### src/rtl/tt_sweep_ctrl.sv
// Truth-table sweep sequencer for a 3-input gate: drives all eight input vectors,
// samples the gate after a settle time and reports the 8-bit word. Optional check: TT_SWEEP_CHECK_EN.
module tt_sweep_ctrl #(
   parameter int unsigned SETTLE_CYCLES = 4,
   parameter logic [7:0]  EXPECTED      = 8'h9C
) (
   input  logic       clk,
   input  logic       rst_n,
   input  logic       start,
   input  logic       abort,
   output logic       in1,
   output logic       in2,
   output logic       in3,
   input  logic       gate_out,
   output logic       busy,
   output logic       done,
   output logic [7:0] tt,
   output logic       mismatch
);

   localparam int unsigned    CW     = $clog2(SETTLE_CYCLES + 1);
   localparam logic [CW-1:0]  RELOAD = CW'(SETTLE_CYCLES - 1);

   if (SETTLE_CYCLES < 1 || $bits(EXPECTED) != 8) begin : g_bad_param
      $error("tt_sweep_ctrl: SETTLE_CYCLES must be >= 1");
   end

   typedef enum logic [1:0] {
      S_IDLE,
      S_SETTLE,
      S_DONE
   } state_e;

   state_e          state_q, state_d;
   logic [2:0]      idx_q, idx_d;
   logic [CW-1:0]   cnt_q, cnt_d;
   logic [7:0]      cap_q, cap_d;
   logic [7:0]      tt_q, tt_d;
   logic [2:0]      vec_q, vec_d;
   logic            busy_q, busy_d;
   logic            done_q, done_d;

   always_comb begin
      state_d = state_q;
      idx_d   = idx_q;
      cnt_d   = cnt_q;
      cap_d   = cap_q;
      tt_d    = tt_q;
      case (state_q)
         S_IDLE: begin
            if (start && !abort) begin
               state_d = S_SETTLE;
               idx_d   = '0;
               cnt_d   = RELOAD;
            end
         end
         S_SETTLE: begin
            if (abort) begin
               state_d = S_IDLE;
               idx_d   = '0;
               cnt_d   = '0;
            end else if (cnt_q != '0) begin
               cnt_d = cnt_q - CW'(1);
            end else begin
               // The final sample is folded straight into tt so it is valid during done.
               cap_d = {cap_q[6:0], gate_out};
               if (idx_q != 3'd7) begin
                  idx_d = idx_q + 3'd1;
                  cnt_d = RELOAD;
               end else begin
                  state_d = S_DONE;
                  tt_d    = cap_d;
               end
            end
         end
         S_DONE: begin
            idx_d = '0;
            cnt_d = '0;
            if (start && !abort) begin
               state_d = S_SETTLE;
               cnt_d   = RELOAD;
            end else begin
               state_d = S_IDLE;
            end
         end
         default: begin
            state_d = S_IDLE;
            idx_d   = '0;
            cnt_d   = '0;
         end
      endcase
      busy_d = (state_d == S_SETTLE);
      done_d = (state_d == S_DONE);
      vec_d  = (state_d == S_SETTLE) ? idx_d : 3'b000;
   end

   always_ff @(posedge clk or negedge rst_n) begin
      if (!rst_n) begin
         state_q <= S_IDLE;
         idx_q   <= '0;
         cnt_q   <= '0;
         cap_q   <= '0;
         tt_q    <= '0;
         vec_q   <= '0;
         busy_q  <= 1'b0;
         done_q  <= 1'b0;
      end else begin
         state_q <= state_d;
         idx_q   <= idx_d;
         cnt_q   <= cnt_d;
         cap_q   <= cap_d;
         tt_q    <= tt_d;
         vec_q   <= vec_d;
         busy_q  <= busy_d;
         done_q  <= done_d;
      end
   end

`ifdef TT_SWEEP_CHECK_EN
   logic mismatch_q, mismatch_d;

   always_comb begin
      mismatch_d = mismatch_q;
      if (state_q == S_SETTLE && state_d == S_DONE) begin
         mismatch_d = (tt_d != EXPECTED);
      end
   end

   always_ff @(posedge clk or negedge rst_n) begin
      if (!rst_n) begin
         mismatch_q <= 1'b0;
      end else begin
         mismatch_q <= mismatch_d;
      end
   end

   assign mismatch = mismatch_q;
`else
   assign mismatch = 1'b0;
`endif

   assign {in1, in2, in3} = vec_q;
   assign busy            = busy_q;
   assign done            = done_q;
   assign tt              = tt_q;

endmodule

### config.mk
export PLATFORM = asap7
export DESIGN_NAME = tt_sweep_ctrl
export DESIGN_NICKNAME = d
export VERILOG_FILES = /design/src/rtl/tt_sweep_ctrl.sv
export SDC_FILE = /design/constraint.sdc
export NUM_CORES = 1
export LEC_CHECK = 0
export BUFFER_PORTS_ARGS = -buffer_cell BUFx3_ASAP7_75t_R
export CORE_ASPECT_RATIO = 1.4
export CORE_MARGIN = 1
export CORE_UTILIZATION = 60
export CORNER = BC
export CTS_BUF_LIST = BUFx2_ASAP7_75t_R BUFx4_ASAP7_75t_R BUFx8_ASAP7_75t_R
export DETAILED_ROUTE_END_ITERATION = 12
export GPL_ROUTABILITY_DRIVEN = 0
export PLACE_DENSITY = 0.91
export SLEW_MARGIN = 20
export SYNTH_ARGS = -nofsm -noshare
export SYNTH_HDL_FRONTEND = slang
export SYNTH_SLANG_ARGS = --single-unit
export TNS_END_PERCENT = 100
### constraint.sdc
# times in ps, capacitances in fF
create_clock -name clk -period 345 [get_ports clk]
set_input_delay 69 -clock clk [delete_from_list [all_inputs] [get_ports clk]]
set_output_delay 69 -clock clk [all_outputs]
set_load 10 [all_outputs]
# Word level (Yosys, flattened, before mapping)
# Cells that the tools add are included.
# word_totals
reg_bits	28
inputBits	5
output_inout_bits	14
elab_cells	45
# classes
add_sub_neg	2
n_eq_ne	7
muxes	18
n_bitwise	3
n_reduce_logical	7
# op_table
op	count
2-to-1 mux 3 bit	9
2-to-1 mux 2 bit	5
case mux 3 bit (3 select lines)	1
case mux 2 bit (3 select lines)	1
case mux 3 bit (2 select lines)	1
== test 2 x 1 -> 1 bit, second input constant	2
== test 2 bit, second input constant	2
!= test 4 bit, second input constant	1
AND reduction 4 bit	1
adder 3 x 1 -> 3 bit, second input constant	1
!= test 3 bit, second input constant	1
NOT 1 bit	3
AND reduction 3 bit	1
nonzero test 3 bit	1
subtractor 3 x 1 -> 3 bit, second input constant	1
zero test 2 bit	1
!= test 2 bit, second input constant	1
AND reduction 2 bit	1
logical AND 1 bit	1
zero test 1 bit	1
2-to-1 mux 1 bit	1

# Longest topological paths before layout
# Gate-level depths: netlist of the first run.
# depth
depth_word	7
ltp_mapped	6
ltp_nobuf	4

# Worst setup path before layout of the first run
# No wires, ideal clock.
# synth_path
kind	register to register
startpoint	register state_q[0]
endpoint	register vec_q[1]
setup_ps	14.8
arrival_time_ps	164.3
t_required_ps	330.2
slack_ps	165.9
path_stages_with_launch	5
path_buffers	0
period_less_slack_ps	179.1
cell_sequence	DFFASRHQNx1 > INVx2 > AND4x2 > AO32x1 > AND3x2
# synth_between
elab_chain_len	6
word_cells_on_any_way	11
classes_between	3 x eq/ne; 7 x mux; 1 x reduce/logical
# synth_rtl
item	line	text
start: declaration	34	state_e state_q, state_d;
start signal: assignment	108	state_q <= state_d;
2-to-1 mux 2 bit	67	if (idx_q != 3'd7) begin
2-to-1 mux 2 bit	62	end else if (cnt_q != '0) begin
2-to-1 mux 2 bit	58	if (abort) begin
case mux 2 bit (3 select lines)	49	case (state_q)
== test 2 x 1 -> 1 bit	94	vec_d = (state_d == S_SETTLE) ? idx_d : 3'b000;
2-to-1 mux 3 bit *	94	
named net vec_d[1]	39	logic [2:0] vec_q, vec_d;
end signal: assignment	113	vec_q <= vec_d;
end: declaration	39	
# Mark *: on every way through the listed nets, which the timed path passes. The rest lies on a longest branch.
# A chain may end at the register's enable or synchronous reset.

# Worst setup path in the final report of the first run
# layout_path
startpoint	register done_q (netlist: done)
endpoint	output done
# layout_rtl
item	line	text
start: declaration	41	logic done_q, done_d;
start signal: assignment	115	done_q <= done_d;
end: declaration	16	output logic done,
# No word-level cell between the ends.

==> flow_metrics.env, run 1 <==
export IMPL_seq_area_frac_synth_pct=52.65
export IMPL_synth_compound_area_share_pct=18.77
export IMPL_drv_cap=0
export IMPL_multi_input_area_um2=6.984
export IMPL_tns_ps=0
export IMPL_hold_buffers=0
export IMPL_regArea_um2=9.856
export IMPL_die_y_um=8.608
export IMPL_fillCellCount=147
export IMPL_fmax_mhz=4600
export IMPL_synth_seq_cells=26
export IMPL_critical_path_max_stage_delay_ps=68
export IMPL_synth_fa_ha_area_share_pct=0
export IMPL_post_route_worst_setup_slack_ps=127.6
export IMPL_start_util_pct=62.21
export IMPL_setup_violations=0
export IMPL_r2r_start="cnt_q[0]"
export IMPL_grt_max_degree=27
export IMPL_critPathRequiredTime_ps=276
export IMPL_dr_max_layer_used="M5"
export IMPL_drive_gt1_share_pct=34.59
export IMPL_cp_start_kind="flip-flop"
export IMPL_critical_path_top_delay_family="flip-flops"
export IMPL_cts_tree="done"
export IMPL_slowest_stage="DFFASRHQNx1"
export IMPL_tightestPinTransition_ps=68.12
export IMPL_area_delta_synth_final_pct=17.91
export IMPL_wl_m2_um=90
export IMPL_p_per_area_nw_per_um2=8687
export IMPL_avgSynthCellArea_um2=0.1560
export IMPL_portBuffers=17
export IMPL_route_m4_wl_um=19
export IMPL_clk_latency_ps=38
export IMPL_drv_slew=0
export IMPL_clk_pin_slew_ps=34
export IMPL_yosys_warnings=1
export IMPL_grt_pass1_vias=1108
export IMPL_path_cells="INVx2 > BUFx3"
export IMPL_dp_hpwl_um=233.5
export IMPL_yosys_area_share_simple_pct=17.68
export IMPL_post_cts_setup_buffers=0
export IMPL_synth_top_cells_by_area="DFFASRHQNx1 (53%), AOI21x1 (10%), AND2x2 (7.9%), INVx1 (3.5%), OA21x2 (2.7%)"
export IMPL_crit_path_end_kind="output pin"
export IMPL_cts_buffers=3
export IMPL_crit_type="reg2out"
export IMPL_status="finished, final reports clean"
export IMPL_grt_pass1_wl_um=484
export IMPL_synth_common_cells="DFFASRHQNx1 (26), AND2x2 (17), AOI21x1 (16)"
export IMPL_first_pass_iters=2
export IMPL_vias=1166
export IMPL_cts_root_buffer="BUFx2"
export IMPL_ios=19
export IMPL_fin_nets=165
export IMPL_ctsResizeCount=0
export IMPL_min_path_type="in2async"
export IMPL_synthDominantCellAreaShare_pct=52.65
export IMPL_rr_endpoint="tt[0]"
export IMPL_drt_iter0_markers=33
export IMPL_ir_drop_mv=3.114
export IMPL_yosys_area_share_xor_xnor_pct=0.8567
export IMPL_drc=0
export IMPL_fin_util_pct=73.35
export IMPL_die_area_um2=57.85
export IMPL_rsz0062_at_grt="no"
export IMPL_p_leak_nw=11.65
export IMPL_diodes=0
export IMPL_track_usage_pct=6.594
export IMPL_synth_comb_area_leader="compound AO/OA/AOI/OAI gates"
export IMPL_die_x_um=6.720
export IMPL_cts_max_level=1
export IMPL_synth_top_flop_cell="DFFASRHQNx1"
export IMPL_synth_top_cell_by_area="DFFASRHQNx1"
export IMPL_path_buf_inv=2
export IMPL_finalClockSkew_ps=4.680
export IMPL_reg2reg_depth=4
export IMPL_synth_cells=120
export IMPL_drtAntennaViolNets=0
export IMPL_clockBufferDepth=2
export IMPL_hold_viol_final=0
export IMPL_core_area_um2=30.09
export IMPL_wl_per_cell_um=1.401
export IMPL_route_m3_wl_um=166
export IMPL_num_rows=24
export IMPL_overflow=0
export IMPL_finalCriticalPeriod_ps=217.4
export IMPL_yosysUniqueCellTypes=28
export IMPL_period_share_pct=63.01
export IMPL_synthArstFlopShare_pct=100.0
export IMPL_drt_total_wl_um=290
export IMPL_r2r_setup_slack_ps=146
export IMPL_syn_area_um2=18.72
export IMPL_crit_path_max_fanout=8
export IMPL_yosysMostFrequentCell="DFFASRHQNx1"
export IMPL_cts_sinks=26
export IMPL_avgViaCountPerCell=5.633
export IMPL_critPathArrivalTime_ps=148
export IMPL_slew_headroom_pct=78.71
export IMPL_pre_cts_ws_ps=150.8
[cell type report]
type | count | share of cell area, %
Clock buffer | 3 | 0.9908
Tap cell | 48 | 6.341
Sequential cell | 26 | 44.65
Timing Repair Buffer | 17 | 6.737
Clock inverter | 1 | 0.3303
Multi-Input combinational cell | 67 | 31.64
Tie cell | 27 | 5.350
Inverter | 18 | 3.963
[logic make-up (layout without fill, tap and decap cells)]
logic type	after synthesis	after routing
XOR/XNOR	1	1
buffers and inverters	25	39
AO/OA/AOI/OAI	31	31
other	2	27
flip-flops	26	26
AND/OR/NAND/NOR	35	35
[sequential cells by signal, summed over array words and instances (netlist names)]
signal and flops:
idx_q 3, cnt_q 3, state_q 1, cap_q 7
done 1, vec_q 3, tt 8
[routing by layer]
layer | GRT usage [%] | vias to the layer above
M1 | - | 440
M2 | 12.98 | 659
M3 | 14.14 | 52
M4 | 1.749 | 15
M5 | 2.987 | 0
M6 | 0 | 0
M7 | 0 | -
[where the power goes]
group	internal, mW	total (mW)	switching [mW]	leakage [nW]
Combinational	0.0150	0.0352	0.0202	8.39
Sequential	0.0972	0.108	0.0110	3.09
Clock	0.0137	0.0484	0.0347	0.179
[layout by cell type (no fill, tap or decap), drive strengths merged]
cell	count
AND2	17
AND3	2
AND4	2
AND5	1
AO21	3
AO32	1
AOI21	16
AOI22	2
BUF	20
DFFASRHQN	26
INV	19
NAND2	4
NAND3	1
OA21	5
OA211	2
OAI21	2
OR2	3
OR3	2
OR4	1
OR5	2
TIEHI	26
TIELO	1
XNOR2	1
[worst max-delay path by stage]
stage	cells after the start	from	to	slack (ps)
global placement	5	abort	vec_q[1]	152
floorplan	4	state_q[0]	vec_q[1]	166
global route	2	done	done	122
finish	2	done	done	128
detailed placement	5	abort	vec_q[1]	151
CTS	2	done	done	128
[per-stage QoR]
step                instance area (um2)  power (mW)  instances  hold slack (ps)
floorplan                         19.81      0.1432        145            39.90
global placement                  21.78      0.1452        203            41.82
detailed placement                21.78      0.1459        203            41.80
CTS                               22.07      0.1923        207            31.18
global route                      22.07      0.1964        207            29.36
finish                            22.07      0.1918        207            29.33
Note: power is estimated with default switching activity, not from simulation.
==> inputs of run 2 (changes only) <==
Settings changed: ABC_AREA from default to 1, CORE_UTILIZATION 60 to 54, PLACE_DENSITY 0.91 to 0.86.
Clock period 345 ps to 186 ps, I/O delays scaled along.
==> run 2 against run 1 <==
  * The flow now finishes with violations (hold timing)
  * Worst setup slack got worse by 120 ps
  * Critical endpoint unchanged
  * Critical path depth unchanged
  * Synthesized cell count increased by 13%
  * Cell area increased by 9.0%
  * Synthesized area increased by 5.9%
  * Routed wire length decreased by 2.8%
  * Critical path type unchanged
  * Register-to-register slack got worse by 130 ps
  * Core utilization decreased by 5.8 points
  * Largest power group unchanged
  * Clock power increased by 67%
==> flow_metrics.env, run 2 <==
export IMPL_status="finished, violations left"
export IMPL_violations="hold timing"
export IMPL_diodes=0
export IMPL_ios=19
export IMPL_drt_iter0_markers=33
export IMPL_finalCriticalPeriod_ps=181.1
export IMPL_min_path_type="in2async"
export IMPL_track_usage_pct=5.941
export IMPL_tns_ps=0
export IMPL_grt_pass1_vias=1193
export IMPL_tightestPinTransition_ps=75.12
export IMPL_ctsResizeCount=0
export IMPL_synth_top_flop_cell="DFFASRHQNx1"
export IMPL_yosys_warnings=1
export IMPL_p_leak_nw=11.15
export IMPL_wl_per_cell_um=1.210
export IMPL_post_cts_setup_buffers=0
export IMPL_drt_total_wl_um=282
export IMPL_period_share_pct=97.36
export IMPL_num_rows=26
export IMPL_clk_latency_ps=36
export IMPL_vias=1173
export IMPL_fin_util_pct=67.55
export IMPL_first_pass_iters=3
export IMPL_drc=0
export IMPL_yosys_area_share_xor_xnor_pct=0.8088
export IMPL_synth_comb_area_leader="simple AND/OR/NAND/NOR gates"
export IMPL_clockBufferDepth=2
export IMPL_cts_root_buffer="BUFx2"
export IMPL_synth_seq_cells=26
export IMPL_syn_area_um2=19.83
export IMPL_fmax_mhz=5522
export IMPL_final_common_cell="INVx1"
export IMPL_seq_area_frac_synth_pct=49.71
export IMPL_critPathArrivalTime_ps=144
export IMPL_die_y_um=9.169
export IMPL_layout_common_cells="INVx1 (27), DFFASRHQNx1 (26), TIEHIx1 (26)"
export IMPL_clk_pin_slew_ps=29
export IMPL_hold_slack_ps=-0.4812
export IMPL_synth_top_cell_by_area="DFFASRHQNx1"
export IMPL_avgViaCountPerCell=5.034
export IMPL_synth_compound_area_share_pct=16.99
export IMPL_synthDominantCellAreaShare_pct=49.71
export IMPL_die_area_um2=65.29
export IMPL_crit_path_end_kind="output pin"
export IMPL_largest_reg_flops=8
export IMPL_switching_share_pct=38.37
export IMPL_crit_path_max_fanout=4
export IMPL_portBuffers=17
export IMPL_dp_hpwl_um=229.8
export IMPL_synth_common_cells="INVx1 (27), DFFASRHQNx1 (26), NAND2x1 (19)"
export IMPL_post_route_worst_setup_slack_ps=4.903
export IMPL_synth_cells=136
export IMPL_placed_cell_area_um2=23.85
export IMPL_yosysUniqueCellTypes=20
export IMPL_core_area_um2=35.63
export IMPL_internal_power_uw=265.6
export IMPL_avgSynthCellArea_um2=0.1458
export IMPL_cts_sinks=26
export IMPL_synth_fa_ha_area_share_pct=0
export IMPL_clkPwrFrac_pct=18.8
export IMPL_finalClockSkew_ps=2.910
export IMPL_fillCellCount=195
export IMPL_hold_buffers=0
export IMPL_die_x_um=7.121
export IMPL_cts_max_level=1
export IMPL_fin_nets=188
export IMPL_critPathRequiredTime_ps=149
export IMPL_ir_drop_mv=5.861
export IMPL_fin_area_um2=24.07
export IMPL_switchingPower_uw=165.4
export IMPL_yosysMostFrequentCell="INVx1"
export IMPL_drtAntennaViolNets=0
export IMPL_cts_buffers=3
export IMPL_start_util_pct=55.65
export IMPL_crit_type="reg2out"
export IMPL_p_per_area_nw_per_um2=17900
export IMPL_pre_cts_ws_ps=17.82
export IMPL_rsz0062_at_grt="no"
export IMPL_synthArstFlopShare_pct=100.0
export IMPL_hold_viol_final=1
export IMPL_grt_max_degree=27
export IMPL_drv_slew=0
export IMPL_p_comb_share_pct=29.2
export IMPL_cts_tree="done"
export IMPL_grt_pass1_wl_um=501
export IMPL_yosys_area_share_simple_pct=23.09
export IMPL_area_delta_synth_final_pct=21.40
export IMPL_synth_top_cells_by_area="DFFASRHQNx1 (50%), NAND2x1 (8.4%), AOI21x1 (7.6%), NOR2x1 (6.2%), INVx1 (6.0%)"
export IMPL_overflow=0
export IMPL_drive_gt1_share_pct=21.55
export IMPL_seqPwrFrac_pct=52.0
export IMPL_slew_headroom_pct=76.52
export IMPL_drv_cap=0
export IMPL_setup_violations=0
export IMPL_cp_start_kind="flip-flop"
-- run 2: power groups by stage --
stage	registers [mW]	logic [mW]	clock network (mW)
after floorplan	0.224	0.111	0
after global placement	0.228	0.123	0
after detailed placement	0.230	0.125	0
after CTS	0.225	0.126	0.0819
after global routing	0.227	0.133	0.0861
final	0.224	0.126	0.0809
-- run 2: cell families after synthesis --
group / count (synthesis)
buffers and inverters: 33
DFF: 26
other: 2
AOI/OAI and AO/OA: 30
xor gates and xnor gates: 1
and+or+nand+nor: 44
-- run 2: final cells by class --
cell class                 instances  area (um2)  share of cell area [%]
multi-input combinational         75       8.106                   33.68
timing repair buffer              23       2.012                   8.359
clock buffer                       3      0.2187                  0.9085
sequential                        26       9.856                   40.94
inverter                          27       1.181                   4.906
tap                               52       1.516                   6.299
tie                               27       1.181                   4.906
-- run 2: metal layers --
metal  global-route usage (%)  routed length, um  vias to the layer above
M4                      1.617                 20                       14
M5                      2.569                 11                        0
M3                      12.60                161                       41
M6                          0                  0                        0
M2                      11.94                 88                      648
M7                          0                  0                        -
M1                          -                  -                      470
-- run 2: worst max-delay path, cell delays in order (launching register included) --
cell,delay [ps]
DFFASRHQNx1,60
INVx1,21
BUFx3,25
-- run 2: worst paths after layout --
check,from,endpoint,slack [ps],cells after the start
worst max-delay path,done,done,5,2
worst min-delay path,rst_n,idx_q[2],-0.5,1
worst max register to register,cnt_q[1],tt[7],13,5
worst min register to register,cap_q[4],tt[5],40,1
max in group asynchronous,rst_n,vec_q[1],169,1
min in group clk,gate_out,tt[0],8,3
-- run 2: per-stage QoR --
stage	cells	hold slack, ps	total power, mW
6_report	233	-0.4812	0.4310
3_5_place_dp	230	40.23	0.3551
2_1_floorplan	161	20.30	0.3347
5_1_grt	233	1.481	0.4455
4_1_cts	233	2.266	0.4324
3_3_place_gp	230	37.93	0.3515
==> inputs of run 3 (changes only) <==
Settings changed: ABC_AREA 1 to default, CORE_UTILIZATION 54 to 53, PLACE_DENSITY 0.86 to 0.81.
==> run 3 against run 2 <==
  * The flow still finishes with violations (hold timing)
  * Die area down 2.9%
  * Core utilization grew 0.055 points
  * Sequential power decreased by 12%
  * Maximum frequency grew 1.7%
  * Power fell by 18%
  * Cell area fell by 5.8%
  * Final cell count fell by 7.7%
  * Via count unchanged
  * Sequential share of layout area rose by 2.5 points
  * Critical path type is now reg2reg
  * Largest power group unchanged
  * Clock skew increased by 0.53 ps
  * Routed wire length up 13%
  * Global-route usage increased by 0.61 points
==> flow_metrics.env, run 3 (same netlist as run 1, synthesis figures left out) <==
export IMPL_overflow=0
export IMPL_crit_path_max_fanout=10
export IMPL_layout_common_cells="DFFASRHQNx1 (26), TIEHIx1 (26), BUFx3 (24)"
export IMPL_switchingPower_uw=119.4
export IMPL_clockBufferDepth=2
export IMPL_fin_nets=172
export IMPL_crit_path_end_kind="flip-flop"
export IMPL_placed_cell_area_um2=22.45
export IMPL_finalCriticalPeriod_ps=178.0
export IMPL_grt_max_degree=27
export IMPL_rr_endpoint="tt[0]"
export IMPL_clkPwrFrac_pct=23.1
export IMPL_route_m3_wl_um=187
export IMPL_violations="hold timing"
export IMPL_drt_iter0_markers=23
export IMPL_switching_share_pct=33.74
export IMPL_crit_start="idx_q[1]"
export IMPL_reg2reg_depth=5
export IMPL_largest_reg_flops=8
export IMPL_drv_cap=0
export IMPL_wl_m2_um=95
export IMPL_diodes=0
export IMPL_ctsResizeCount=0
export IMPL_seqPwrFrac_pct=56.1
export IMPL_crit_type="reg2reg"
export IMPL_r2r_setup_slack_ps=8
export IMPL_internal_power_uw=234.4
export IMPL_die_area_um2=63.42
export IMPL_cp_endpoint="tt[0]"
export IMPL_drive_gt1_share_pct=36.97
export IMPL_start_util_pct=55.83
export IMPL_cts_tree="done"
export IMPL_core_area_um2=33.53
export IMPL_p_per_area_nw_per_um2=15610
export IMPL_tns_ps=0
export IMPL_hold_buffers=0
export IMPL_finalClockSkew_ps=3.435
export IMPL_min_path_type="in2async"
export IMPL_avgViaCountPerCell=5.456
export IMPL_area_delta_synth_final_pct=21.10
export IMPL_dp_hpwl_um=255.6
export IMPL_die_x_um=7.022
export IMPL_post_cts_setup_buffers=0
export IMPL_route_m4_wl_um=23
export IMPL_ios=19
export IMPL_clk_latency_ps=36
export IMPL_cp_start_kind="flip-flop"
export IMPL_period_share_pct=95.70
export IMPL_cts_max_level=1
export IMPL_first_pass_iters=2
export IMPL_drt_total_wl_um=318
export IMPL_vias=1173
export IMPL_cts_sinks=26
export IMPL_num_rows=25
export IMPL_cts_root_buffer="BUFx2"
export IMPL_hold_viol_final=1
export IMPL_critPathRequiredTime_ps=210
export IMPL_critPathArrivalTime_ps=202
export IMPL_drtAntennaViolNets=0
export IMPL_r2r_start="idx_q[1]"
export IMPL_p_leak_nw=12.46
export IMPL_clk_pin_slew_ps=30
export IMPL_drv_slew=0
export IMPL_tightestPinTransition_ps=65.21
export IMPL_wl_per_cell_um=1.479
export IMPL_track_usage_pct=6.551
export IMPL_fin_area_um2=22.67
export IMPL_rsz0062_at_grt="no"
export IMPL_grt_pass1_vias=1212
export IMPL_ir_drop_mv=5.540
export IMPL_grt_pass1_wl_um=524
export IMPL_status="finished, violations left"
export IMPL_p_comb_share_pct=20.8
export IMPL_die_y_um=9.031
export IMPL_cts_buffers=3
export IMPL_slew_headroom_pct=79.62
export IMPL_hold_slack_ps=-0.7847
export IMPL_fmax_mhz=5618
export IMPL_portBuffers=17
export IMPL_drc=0
export IMPL_setup_violations=0
run 3: changes by cell type in the layout (fill, tap and decap cells not counted), sizes merged, moves of 3 or more:
cell	change
NAND2	-18
AND2	+16
NOR2	-15
INV	-9
OAI21	-8
NOR3	-4
AOI21	+3
run 3: critical path: stages (launching register included):
cell and delay (ps):
DFFASRHQNx1 50, OR3x1 27, OR5x1 34, BUFx3 21, INVx5 13, OA21x2 18
run 3: worst min-delay path by stage:
stage | from | to | slack, ps | depth (start not counted)
finish | rst_n | vec_q[1] | -0.8 | 1
global placement | cap_q[6] | cap_q[6] | 41 | 1
global route | rst_n | vec_q[1] | 1 | 1
detailed placement | cap_q[6] | tt[7] | 42 | 1
CTS | rst_n | tt[5] | 3 | 1
floorplan | rst_n | cap_q[0] | 20 | 0
run 3: stage by stage:
stage / instances / util [%] / setup slack [ps] / total power [mW] / hold WS (ps)
3_5_place_dp: 212 / 66.96 / 15.39 / 0.2768 / 42.05
5_1_grt: 215 / 67.61 / 3.808 / 0.3629 / 1.059
2_1_floorplan: 145 / - / 6.898 / 0.2656 / 20.30
6_report: 215 / 67.61 / 8.006 / 0.3539 / -0.7847
4_1_cts: 215 / 67.61 / 10.12 / 0.3529 / 2.828
3_3_place_gp: 212 / 66.96 / 16.21 / 0.2756 / 41.38
run 3: layout make-up:
type | instances | area (um2)
fill | 159 | 10.86
tap | 50 | 1.458
inverter | 18 | 0.8748
sequential | 26 | 9.856
tie | 27 | 1.181
clock buffer | 3 | 0.2187
timing repair buffer | 24 | 2.100
multi-input combinational | 67 | 6.984
run 3: power groups by stage:
stage               combinational, mW  clock (mW)  sequential [mW]
floorplan                      0.0672           0            0.198
global placement               0.0723           0            0.203
detailed placement             0.0731           0            0.204
CTS                            0.0734      0.0812            0.198
global route                   0.0765      0.0868            0.200
finish                         0.0737      0.0818            0.198
run 3: per-layer routing:
metal	track usage (%)	up-vias	share of wire [%]
M1	-	453	-
M2	11.11	641	30
M3	16.17	66	59
M4	1.705	13	7.2
M5	2.441	0	3.5
M6	0	0	0
M7	0	-	0
